--- src/rtl/norm_32bit.sv ---
// Iterative left-normalizer: shifts a word by at most STEP bits per cycle until its MSB reaches bit 31.
// Optional build macro NORM_POS_CHECK_EN adds pos_err, flagging an input_pos that disagrees with input_num.
module norm_32bit #(
  parameter int STEP = 8
) (
  input  logic        clk,
  input  logic        rst_n,
  input  logic        in_valid,
  output logic        in_ready,
  input  logic [31:0] input_num,
  input  logic [5:0]  input_pos,
  output logic        out_valid,
  input  logic        out_ready,
  output logic [31:0] output_mant,
  output logic [4:0]  output_exp,
  output logic        output_zero
`ifdef NORM_POS_CHECK_EN
  ,
  output logic        pos_err
`endif
);

  typedef enum logic [1:0] {
    IDLE  = 2'd0,
    SHIFT = 2'd1,
    DONE  = 2'd2
  } state_t;

  localparam logic [5:0] STEP_W = 6'(STEP);

  state_t      state_q;
  logic        in_ready_q;
  logic        out_valid_q;
  logic [31:0] work_q;
  logic [5:0]  rem_q;
  logic [4:0]  exp_q;
  logic        zero_q;

  logic        pos_zero_d;
  logic        pos_full_d;
  logic [5:0]  rem_init_d;
  logic [4:0]  exp_init_d;
  logic [5:0]  shift_amt_d;
  logic [31:0] work_shift_d;
  logic [5:0]  rem_next_d;

  // Positions above 32 are illegal and collapse onto the zero-word result.
  always_comb begin
    pos_zero_d = (input_pos == 6'd0) || (input_pos > 6'd32);
    pos_full_d = (input_pos == 6'd32);
    rem_init_d = 6'd32 - input_pos;
    exp_init_d = 5'(input_pos - 6'd1);
  end

  always_comb begin
    shift_amt_d  = (rem_q < STEP_W) ? rem_q : STEP_W;
    work_shift_d = work_q << shift_amt_d;
    rem_next_d   = rem_q - shift_amt_d;
  end

  always_ff @(posedge clk) begin
    if (!rst_n) begin
      state_q     <= IDLE;
      in_ready_q  <= 1'b1;
      out_valid_q <= 1'b0;
      work_q      <= 32'd0;
      rem_q       <= 6'd0;
      exp_q       <= 5'd0;
      zero_q      <= 1'b0;
    end else begin
      case (state_q)
        IDLE: begin
          if (in_valid) begin
            in_ready_q <= 1'b0;
            if (pos_zero_d) begin
              work_q      <= 32'd0;
              rem_q       <= 6'd0;
              exp_q       <= 5'd0;
              zero_q      <= 1'b1;
              out_valid_q <= 1'b1;
              state_q     <= DONE;
            end else begin
              work_q <= input_num;
              rem_q  <= rem_init_d;
              exp_q  <= exp_init_d;
              zero_q <= 1'b0;
              if (pos_full_d) begin
                out_valid_q <= 1'b1;
                state_q     <= DONE;
              end else begin
                state_q <= SHIFT;
              end
            end
          end
        end
        SHIFT: begin
          work_q <= work_shift_d;
          rem_q  <= rem_next_d;
          if (rem_next_d == 6'd0) begin
            out_valid_q <= 1'b1;
            state_q     <= DONE;
          end
        end
        DONE: begin
          if (out_ready) begin
            out_valid_q <= 1'b0;
            in_ready_q  <= 1'b1;
            state_q     <= IDLE;
          end
        end
        default: begin
          out_valid_q <= 1'b0;
          in_ready_q  <= 1'b1;
          state_q     <= IDLE;
        end
      endcase
    end
  end

  assign in_ready    = in_ready_q;
  assign out_valid   = out_valid_q;
  assign output_mant = work_q;
  assign output_exp  = exp_q;
  assign output_zero = zero_q;

`ifdef NORM_POS_CHECK_EN
  logic [5:0] true_pos_d;
  logic       pos_err_q;

  always_comb begin
    true_pos_d = 6'd0;
    for (int i = 0; i < 32; i++) begin
      if (input_num[i]) true_pos_d = 6'(i + 1);
    end
  end

  always_ff @(posedge clk) begin
    if (!rst_n) begin
      pos_err_q <= 1'b0;
    end else if (state_q == IDLE && in_valid) begin
      pos_err_q <= (true_pos_d != input_pos);
    end
  end

  assign pos_err = pos_err_q;
`endif

endmodule

--- config.mk ---
export PLATFORM = asap7
export DESIGN_NAME = norm_32bit
export DESIGN_NICKNAME = d
export VERILOG_FILES = /design/src/rtl/norm_32bit.sv
export SDC_FILE = /design/constraint.sdc
export NUM_CORES = 1
export LEC_CHECK = 0
export BUFFER_PORTS_ARGS = -buffer_cell BUFx4_ASAP7_75t_R
export CAP_MARGIN = 0
export CORE_UTILIZATION = 52
export CORNER = BC
export CTS_CLUSTER_DIAMETER = 5
export DETAILED_ROUTE_END_ITERATION = 10
export GPL_TIMING_DRIVEN = 0
export PLACE_DENSITY = 0.79
export SETUP_SLACK_MARGIN = 40.0
export SYNTH_ARGS = -nofsm -noshare
export SYNTH_HDL_FRONTEND = slang
export SYNTH_SLANG_ARGS = --single-unit
--- constraint.sdc ---
# times in ps, capacitances in fF
create_clock -name clk -period 190 [get_ports clk]
set_input_delay 9.5 -clock clk [delete_from_list [all_inputs] [get_ports clk]]
set_output_delay 9.5 -clock clk [all_outputs]
set_load 1 [all_outputs]
==> results of run 1 <==
[worst reg2reg max path: cells and delay by family, from the launching register on]
family,cells,stage delay (ps)
flops,1,44
buf+inv,3,52
compound gates,2,50
simple gates,3,71
[routing by layer]
layer  up-vias  routed length [um]  part of all wire
M4         113                 358              0.19
M1        2130                   -                 -
M3         799                 866              0.46
M7           -                   0                 0
M6           0                   3            0.0016
M5           6                  87             0.046
M2        2967                 561              0.30
[metrics by stage]
| stage | setup slack [ps] | area [um^2] | std cells |
|---|---|---|---|
| 6_report | -28.7 | 74.9 | 712 |
| 5_1_grt | -31.2 | 74.9 | 712 |
| 4_1_cts | -23.1 | 73.9 | 704 |
| 3_5_place_dp | -30.8 | 69.0 | 660 |
| 3_3_place_gp | -31.3 | 69.0 | 660 |
| 2_1_floorplan | -14.5 | 58.6 | 504 |
[synthesized netlist by cell type (4+ instances only)]
cell / count
OA21x2: 61
INVx1: 59
AO21x1: 56
AND3x1: 48
DFFHQNx1: 48
BUFx2: 35
OR3x1: 27
AND2x2: 23
AO32x1: 22
AO221x1: 20
OA211x2: 20
NOR2x1: 11
OAI22x1: 10
NAND2x1: 8
OAI21x1: 8
BUFx3: 6
AO222x2: 5
AOI21x1: 5
OR4x1: 5
AND4x1: 4
[power by group through the flow]
stage                     clock network, mW  logic (mW)  registers, mW
after CTS                             0.181       0.889          0.489
after global routing                  0.193       0.946          0.492
after global placement                    0       0.809          0.503
final                                 0.184       0.926          0.490
after detailed placement                  0       0.811          0.504
after floorplan                           0       0.623          0.500
[worst max-delay path by stage]
stage,from,endpoint,slack [ps],cells past startpoint
6_report,rem_q[3]$_SDFFE_PN0P_,output_mant[27]$_SDFFE_PN0P_,-29,8
3_3_place_gp,rem_q[3]$_SDFFE_PN0P_,output_mant[15]$_SDFFE_PN0P_,-31,8
4_1_cts,rem_q[3]$_SDFFE_PN0P_,output_mant[27]$_SDFFE_PN0P_,-23,8
5_1_grt,rem_q[3]$_SDFFE_PN0P_,output_mant[15]$_SDFFE_PN0P_,-31,8
2_1_floorplan,rem_q[3]$_SDFFE_PN0P_,output_mant[15]$_SDFFE_PN0P_,-14,8
3_5_place_dp,rem_q[3]$_SDFFE_PN0P_,output_mant[15]$_SDFFE_PN0P_,-31,8
[timing repair]
item / in CTS / in global routing
setup buffers: 19 / 6
endpoints found under the hold margin: 8 / 2
setup endpoints to repair: 48 / 48
gates resized for setup: 33 / 7
cloned: 8 / 0
hold buffers: 9 / 2
pin swaps: 18 / 18
[registers in the layout, indices dropped and copies added (netlist names)]
name and count:
output_mant 32, in_ready 1, output_exp 5, rem_q 6, state_q 2, out_valid 1, output_zero 1
[cells by family after synthesis]
| logic type | after synthesis | share of synthesized area |
|---|---|---|
| AND/OR/NAND/NOR | 132 | 0.211 |
| XOR/XNOR | 3 | 0.00844 |
| flip-flops | 48 | 0.245 |
| AO/OA/AOI/OAI | 218 | 0.429 |
| buffers and inverters | 103 | 0.107 |
[layout make-up]
class,instances,area share
repair buffers,124,0.166
flip-flops and latches,48,0.187
well taps,76,0.0296
multi-input cells,353,0.504
plain buffers,44,0.0698
clock buffers,6,0.00584
inverters,59,0.0356
clock inverters,2,0.00195
==> out/results.tsv, run 1 <==
metric	value	unit
final period utilization	1.15	
CTS Buf Count	5	
Worst-path clk slew	38	ps
io pins	82	
Min-Delay Endpoint	output_mant[31]$_SDFFE_PN0P_	
Fin. Hold Viols	1	
launching point of the worst reg2reg path	rem_q[3]$_SDFFE_PN0P_	
setup slack, reg-to-reg	-29	ps
Synth area leaders	DFFHQNx1 (25%), OA21x2 (11%), AO21x1 (8.6%), AND3x1 (7.4%), AO221x1 (5.1%)	
CORE AREA	107	um^2
H-tree lvl count	2	
crit start category	flip-flop	
max incr delay on CP	44	ps
routability cong.	0.660	
FFs w/ async S/R, synth	0	
Layout Nets	677	
Die X-Extent	12.5	um
WL final	1880	um
mapped cell area	57.0	um^2
WP buf/inv	3	
GRT Util Overall	0.144	
critical path's top delay family	simple AND/OR/NAND/NOR gates	
CTS tree	done	
DR WL/cell	2.64	um
Starting Density	0.533	
1st-pass router iterations	4	
most frequent CP cell	BUFx6f	
Mean Syn Cell Area	0.113	um^2
Worst-Margin Slew	58.0	ps
area delta synth->final	31.4	%
Tmin final	219	ps
Die Y	12.5	um
RSZ-0062 raised after global routing	true	
Net Sw Frac	0.370	
CTS Buffer Depth	2	
port bufs	80	
critical path type	flip-flop to flip-flop	
hold_ws	-0.370	ps
clock network fraction of total power	0.115	
WP data required	234	ps
PwrDens	21300	mW/mm^2
Final Skew	6.08	ps
WP data arrival	263	ps
CP max FO	10	
Leakage	53.2	nW
clk sink count	48	
DIE AREA	156	um^2
post-synth cell types	34	
ANT nets after route	0	
Seq cells post-synth	48	
Worst Setup End Kind	flip-flop	
M4 Resource Use GR	0.0537	
number of diodes	0	
sequential cell area fraction in the yosys report	0.245	
total global routing overflow	0	
FF+latch area	14.0	um^2
filler cell count	581	
cell-by-cell listing of the critical path	BUFx6f, AND3x4, BUFx6f, AND2x4, BUFx4f, AO32x1, OR4x1, OA211x2	
first-pass GRT wire length	2780	um
Fin Setup TNS	-722	ps
slew margin rel.	0.819	
endpoints failing setup	34	
Psw	0.591	mW
sequential share of power	0.306	
final core utilization	0.701	
via count	6015	
hold path depth	4	
Top Usage Layer GRT	M2	
min setup slack post-route	-28.7	ps
Tot Pwr	1.60	mW
Hold Startpoint	input_num[31]	
Max Cap Viol	0	
internal power	1.01	mW
violated checks	negative hold slack, negative setup slack	
Multi-input gate area	37.7	um^2
reg2reg end	output_mant[27]$_SDFFE_PN0P_	
type of the tightest min-delay check	primary input to flip-flop	
Fmax	4570	MHz
Clock Latency Late Sink	47	ps
row cnt	38	
DP HPWL	1330	um
status	finished, violations left	
commonest non-fill, non-tap cells in the layout	BUFx4 (81), OA21x2 (61), INVx1 (54)	
largest net degree at the start of global routing	16	
final-report max-slew violation count	0	
post-synth top area cell	DFFHQNx1	
Synth Flop Type	DFFHQNx1	
critical path's slowest cell	DFFHQNx1	
vias per inst	8.45	
DRT iter0 DRCs	198	
Worst R2R Path Depth	8	
DRC violations left	0	
worst IR drop on VDD	0.00839	V
M2 Usage GRT	0.329	
Root Driver	BUFx2	
yosys warns	1	
share of Yosys cell area claimed by the top area cell type	0.245	
routing usage on M3	0.287	
most common cell after layout, fill and taps aside	BUFx4	
Post-Syn Instances	504	
Synth Net Count	546	
share of layout cells above drive strength 1	0.513	
logic gate share of total power	0.579	
vias in the first global route	5279	
No activity file was read; power rests on OpenSTA's default activity.
==> run 2: changes to the inputs <==
--- a/config.mk
+++ b/config.mk
@@ -7,6 +7,7 @@
 export LEC_CHECK = 0
 export BUFFER_PORTS_ARGS = -buffer_cell BUFx4_ASAP7_75t_R
 export CAP_MARGIN = 0
+export CORE_MARGIN = 3
 export CORE_UTILIZATION = 52
 export CORNER = BC
 export CTS_CLUSTER_DIAMETER = 5
==> out/results.tsv, run 2 (synthesis results as in run 1) <==
metric	value	unit	change
status	finished, violations left		
violated checks	negative setup slack		
min setup slack post-route	-22.4	ps	+6.25 ps
max reg flops	32		unchanged
crit start category	flip-flop		
DRT iter0 DRCs	223		+13%
CTS Buf Count	5		unchanged
Leakage	54.7	nW	+2.8%
first-pass GRT wire length	3000	um	+8.0%
RSZ-0062 raised after global routing	true		
PwrDens	21600	mW/mm^2	+1.1%
routability cong.	0.651		-1.5%
DR WL/cell	2.91	um	+10%
most common cell after layout, fill and taps aside	BUFx4		
area delta synth->final	32.8	%	
Fin. Hold Viols	0		-1
Die X-Extent	16.5	um	+32%
total global routing overflow	0		unchanged
CTS Buffer Depth	2		unchanged
final period utilization	1.12		-0.0329
WP data required	223	ps	-11 ps
type of the tightest min-delay check	primary input to flip-flop		
H-tree lvl count	2		unchanged
number of diodes	0		unchanged
share of layout cells above drive strength 1	0.516		+0.00305
Root Driver	BUFx2		
Layout Nets	681		+0.59%
Worst Setup End Kind	flip-flop		
slew margin rel.	0.822		+0.00317
GRT Util Overall	0.0880		-0.0565
endpoints failing setup	34		unchanged
Starting Density	0.548		+0.0144
filler cell count	575		-1.0%
port bufs	80		unchanged
WP data arrival	246	ps	-17 ps
commonest non-fill, non-tap cells in the layout	BUFx4 (81), OA21x2 (61), INVx1 (54)		
Fmax	4710	MHz	+2.9%
CORE AREA	104	um^2	-2.6%
via count	6040		+0.42%
vias in the first global route	5214		-1.2%
largest net degree at the start of global routing	15		-1
io pins	82		unchanged
DRC violations left	0		unchanged
final-report max-slew violation count	0		unchanged
CP max FO	8		-2
Tmin final	212	ps	-6.25 ps
vias per inst	8.46		+0.13%
Die Y	16.5	um	+32%
Worst-path clk slew	36	ps	about the same
Placed Cells	658		-0.30%
ANT nets after route	0		unchanged
DIE AREA	271	um^2	+74%
WL final	2080	um	+11%
row cnt	37		-2.6%
Max Cap Viol	0		unchanged
Clock Latency Late Sink	45	ps	about the same
Worst-Margin Slew	57.0	ps	-1.01 ps
1st-pass router iterations	4		unchanged
worst IR drop on VDD	0.00954	V	+14%
clk sink count	48		unchanged
Final Skew	5.24	ps	-0.843 ps
CTS tree	done		
final core utilization	0.728		+0.0269
DP HPWL	1520	um	+14%
Non-Filler Instances	714		+0.28%
critical path type	flip-flop to flip-flop		
[run 2: cell count changes in the layout (fill, tap and decap cells not counted), moves of 2 or more]
cell,change
BUFx2,-4
BUFx6f,-2
INVx3,-2
BUFx12f,+2
BUFx3,+8
[run 2: routing by layer]
| layer | vias up | wire length [um] | track usage |
|---|---|---|---|
| M1 | 2137 | - | - |
| M2 | 2990 | 609 | 0.191 |
| M3 | 799 | 914 | 0.167 |
| M4 | 112 | 435 | 0.0411 |
| M5 | 2 | 119 | 0.0290 |
| M6 | 0 | 0 | 0 |
| M7 | - | 0 | 0 |
[run 2: final timing paths]
path                                      from  slack, ps  depth (start not counted)                           end
setup reg to reg         rem_q[3]$_SDFFE_PN0P_        -22                          8  output_mant[31]$_SDFFE_PN0P_
setup / recovery         rem_q[3]$_SDFFE_PN0P_        -22                          8  output_mant[31]$_SDFFE_PN0P_
hold reg to reg   output_mant[31]$_SDFFE_PN0P_         46                          1  output_mant[31]$_SDFFE_PN0P_
hold / removal                   input_num[19]        0.9                          3  output_mant[19]$_SDFFE_PN0P_
[run 2: metrics by stage]
stage	setup WS (ps)	TNS (ps)	hold slack (ps)	cell area (um^2)	total power [mW]
after CTS	-18.0	-392	0.714	75.0	1.61
after global routing	-25.6	-684	0.00995	75.8	1.67
after global placement	-32.2	-735	35.0	68.9	1.32
after detailed placement	-31.8	-730	35.5	68.9	1.32
final	-22.4	-581	0.882	75.8	1.64
after floorplan	-14.5	-263	17.3	58.6	1.12
[run 2: timing repair]
action	in CTS	in global routing
pin swaps	28	25
resized for setup	38	5
hold endpoints to repair	9	0
hold buffers	9	0
setup buffers	25	6
endpoints found under the setup margin	48	49
gates cloned	8	0
[run 2: report_power, final]
| part | leakage, nW | internal (mW) | switching, mW |
|---|---|---|---|
| Combinational | 46.2 | 0.503 | 0.429 |
| Sequential | 7.90 | 0.458 | 0.0311 |
| Clock | 0.538 | 0.0816 | 0.132 |
| Total | 54.7 | 1.04 | 0.592 |
[run 2: final cells by class]
cell class	count	area (um^2)	area share
sequential	48	14.0	0.185
timing repair buffer	128	12.8	0.169
clock inverter	1	0.0729	0.000962
inverter	59	2.68	0.0354
buffer	44	5.51	0.0727
tap	74	2.16	0.0285
clock buffer	7	0.671	0.00885
multi-input combinational	353	37.8	0.499
[run 2: worst max-delay path, stage by stage (launching register included)]
cell	delay, ps
DFFHQNx1	41
BUFx3	15
AND3x4	25
NAND2x2	17
BUFx6f	20
AO21x1	18
OA211x2	23
OR4x1	26
AOI221x1	11
==> run 3: changes to the inputs <==
--- a/config.mk
+++ b/config.mk
@@ -13,6 +13,7 @@
 export CTS_CLUSTER_DIAMETER = 5
 export DETAILED_ROUTE_END_ITERATION = 10
 export GPL_TIMING_DRIVEN = 0
+export HOLD_SLACK_MARGIN = 15.0
 export PLACE_DENSITY = 0.79
 export SETUP_SLACK_MARGIN = 40.0
 export SYNTH_ARGS = -nofsm -noshare
==> constraint.sdc (replaced) <==
# times in ps, capacitances in fF
create_clock -name clk -period 190 [get_ports clk]
set_input_delay 19 -clock clk [delete_from_list [all_inputs] [get_ports clk]]
set_output_delay 19 -clock clk [all_outputs]
set_load 1 [all_outputs]
==> out/results.tsv, run 3 (synthesis results as in run 1) <==
metric	value	unit	change
commonest non-fill, non-tap cells in the layout	BUFx4 (79), OA21x2 (61), INVx1 (51), BUFx2 (51), AO21x1 (47)		
Hold Startpoint	input_num[5]		
port bufs	80		unchanged
internal power	1.04	mW	about the same
reg2reg end	output_mant[31]$_SDFFE_PN0P_		
Net Sw Frac	0.363		+0.00103
Root Driver	BUFx2		
DRC violations left	0		unchanged
M2 wire length	627	um	+3.0%
WL final	2090	um	+0.53%
DRT iter0 DRCs	202		-9.4%
launching point of the worst reg2reg path	rem_q[3]$_SDFFE_PN0P_		
M3 wire length	940	um	+2.8%
routed wl M4	411	um	-5.5%
routability cong.	0.658		+1.1%
Die Y	16.5	um	unchanged
sequential share of power	0.297		-0.002
ANT nets after route	0		unchanged
status	finished, violations left		
violated checks	negative setup slack		
Starting Density	0.548		unchanged
Tmin final	217	ps	+4.75 ps
worst IR drop on VDD	0.00929	V	-2.6%
Leakage	54.5	nW	-0.28%
Tot Pwr	1.64	mW	+0.12%
type of the tightest min-delay check	primary input to flip-flop		
row cnt	37		unchanged
crit start category	flip-flop		
Fin. Hold Viols	0		unchanged
Fin Setup TNS	-648	ps	-67.1 ps
GRT Util Overall	0.0884		+0.000406
share of layout cells above drive strength 1	0.531		+0.0157
clock network fraction of total power	0.131		about the same
cell-by-cell listing of the critical path	BUFx6f, AND3x4, NAND2x2, BUFx6f, AO21x1, OA211x2, OR4x1, AOI221x1		
Max Cap Viol	0		unchanged
FF+latch area	14.0	um^2	-0.10%
Die X-Extent	16.5	um	unchanged
CTS Buf Count	5		unchanged
Min-Delay Endpoint	output_mant[5]$_SDFFE_PN0P_		
Worst Setup End Kind	flip-flop		
CORE AREA	104	um^2	unchanged
hold path depth	4		+1
Fmax	4600	MHz	-2.2%
total global routing overflow	0		unchanged
Multi-input gate area	37.8	um^2	-0.15%
CP max FO	8		unchanged
1st-pass router iterations	6		+2
most frequent CP cell	BUFx6f		
CTS tree	done		
Clock Latency Late Sink	45	ps	about the same
filler cell count	570		-0.87%
vias in the first global route	5307		+1.8%
final core utilization	0.734		+0.00630
Worst R2R Path Depth	8		unchanged
critical path's slowest cell	DFFHQNx1		
WP data arrival	251	ps	+5 ps
H-tree lvl count	2		unchanged
PwrDens	21400	mW/mm^2	-0.74%
min setup slack post-route	-27.2	ps	-4.75 ps
Layout Nets	696		+2.2%
critical path type	flip-flop to flip-flop		
WP buf/inv	2		unchanged
CTS Buffer Depth	2		unchanged
slew margin rel.	0.818		-0.00414
Worst-path clk slew	36	ps	about the same
vias per inst	8.37		-1.0%
max reg flops	32		unchanged
DP Worst Slack	-37.2	ps	-5.33 ps
logic gate share of total power	0.572		+0.002
endpoints failing setup	34		unchanged
clk sink count	48		unchanged
via count	6103		+1.0%
Final Skew	5.33	ps	+0.0905 ps
RSZ-0062 raised after global routing	true		
largest net degree at the start of global routing	15		unchanged
final-report max-slew violation count	0		unchanged
first-pass GRT wire length	3030	um	+1.0%
WP data required	224	ps	about the same
area delta synth->final	34.0	%	
final period utilization	1.14		+0.0250
hold_ws	16.2	ps	+15.3 ps
most common cell after layout, fill and taps aside	BUFx4		
max incr delay on CP	44	ps	+3 ps
setup slack, reg-to-reg	-27	ps	-5 ps
DR WL/cell	2.87	um	-1.5%
DIE AREA	271	um^2	unchanged
io pins	82		unchanged
Worst-Margin Slew	58.3	ps	+1.33 ps
DP HPWL	1530	um	+0.22%
number of diodes	0		unchanged
Psw	0.595	mW	+0.40%
critical path's top delay family	simple AND/OR/NAND/NOR gates		
-- run 3: power groups by stage --
stage / logic, mW / registers [mW] / clock network [mW]
after floorplan: 0.621 / 0.499 / 0
after global placement: 0.813 / 0.503 / 0
after detailed placement: 0.816 / 0.504 / 0
after CTS: 0.906 / 0.486 / 0.214
after global routing: 0.962 / 0.489 / 0.222
final: 0.936 / 0.486 / 0.215
-- run 3: metrics by stage --
stage                     std cells  area [um^2]
after CTS                       720         75.3
final                           729         76.4
after detailed placement        658         68.9
after floorplan                 504         58.5
after global routing            729         76.4
after global placement          658         68.9
-- run 3: cell type report --
class                           instances  share of cell area
Clock inverter                          1            0.000954
Timing Repair Buffer                  143               0.180
Buffer                                 44              0.0689
Tap cell                               74              0.0282
Multi-Input combinational cell        353               0.494
Clock buffer                            7             0.00878
Inverter                               59              0.0353
Sequential cell                        48               0.184
-- run 3: per-layer routing --
metal,global-route usage,up-vias,share of wire
M7,0,-,0
M6,0.00179,0,0.0048
M5,0.0231,10,0.048
M4,0.0482,103,0.20
M3,0.172,727,0.45
M2,0.185,3095,0.30
M1,-,2168,-
-- run 3: how the worst max path moves through the flow --
| stage | startpoint | end | slack, ps | depth (start not counted) |
|---|---|---|---|---|
| after floorplan | rem_q[3]$_SDFFE_PN0P_ | output_mant[15]$_SDFFE_PN0P_ | -14 | 8 |
| after global routing | rem_q[3]$_SDFFE_PN0P_ | output_mant[15]$_SDFFE_PN0P_ | -29 | 8 |
| after global placement | input_pos[0] | output_mant[7]$_SDFFE_PN0P_ | -40 | 8 |
| final | rem_q[3]$_SDFFE_PN0P_ | output_mant[31]$_SDFFE_PN0P_ | -27 | 8 |
| after CTS | rem_q[3]$_SDFFE_PN0P_ | output_mant[15]$_SDFFE_PN0P_ | -22 | 8 |
| after detailed placement | input_pos[0] | output_mant[7]$_SDFFE_PN0P_ | -37 | 8 |
-- run 3: tightest hold or removal path, delay by kind of cell --
family                 cells  cell delay, ps
AOI/OAI and AO/OA          2              29
buffers and inverters      2              28
-- run 3: repair_timing --
action                                 in CTS  in global routing
pin swaps                                  15                 22
resized for setup                          34                 12
setup endpoints to repair                  51                 54
endpoints found under the hold margin      20                  3
setup buffers                              24                  6
gates cloned                                6                  0
hold buffers                               24                  3
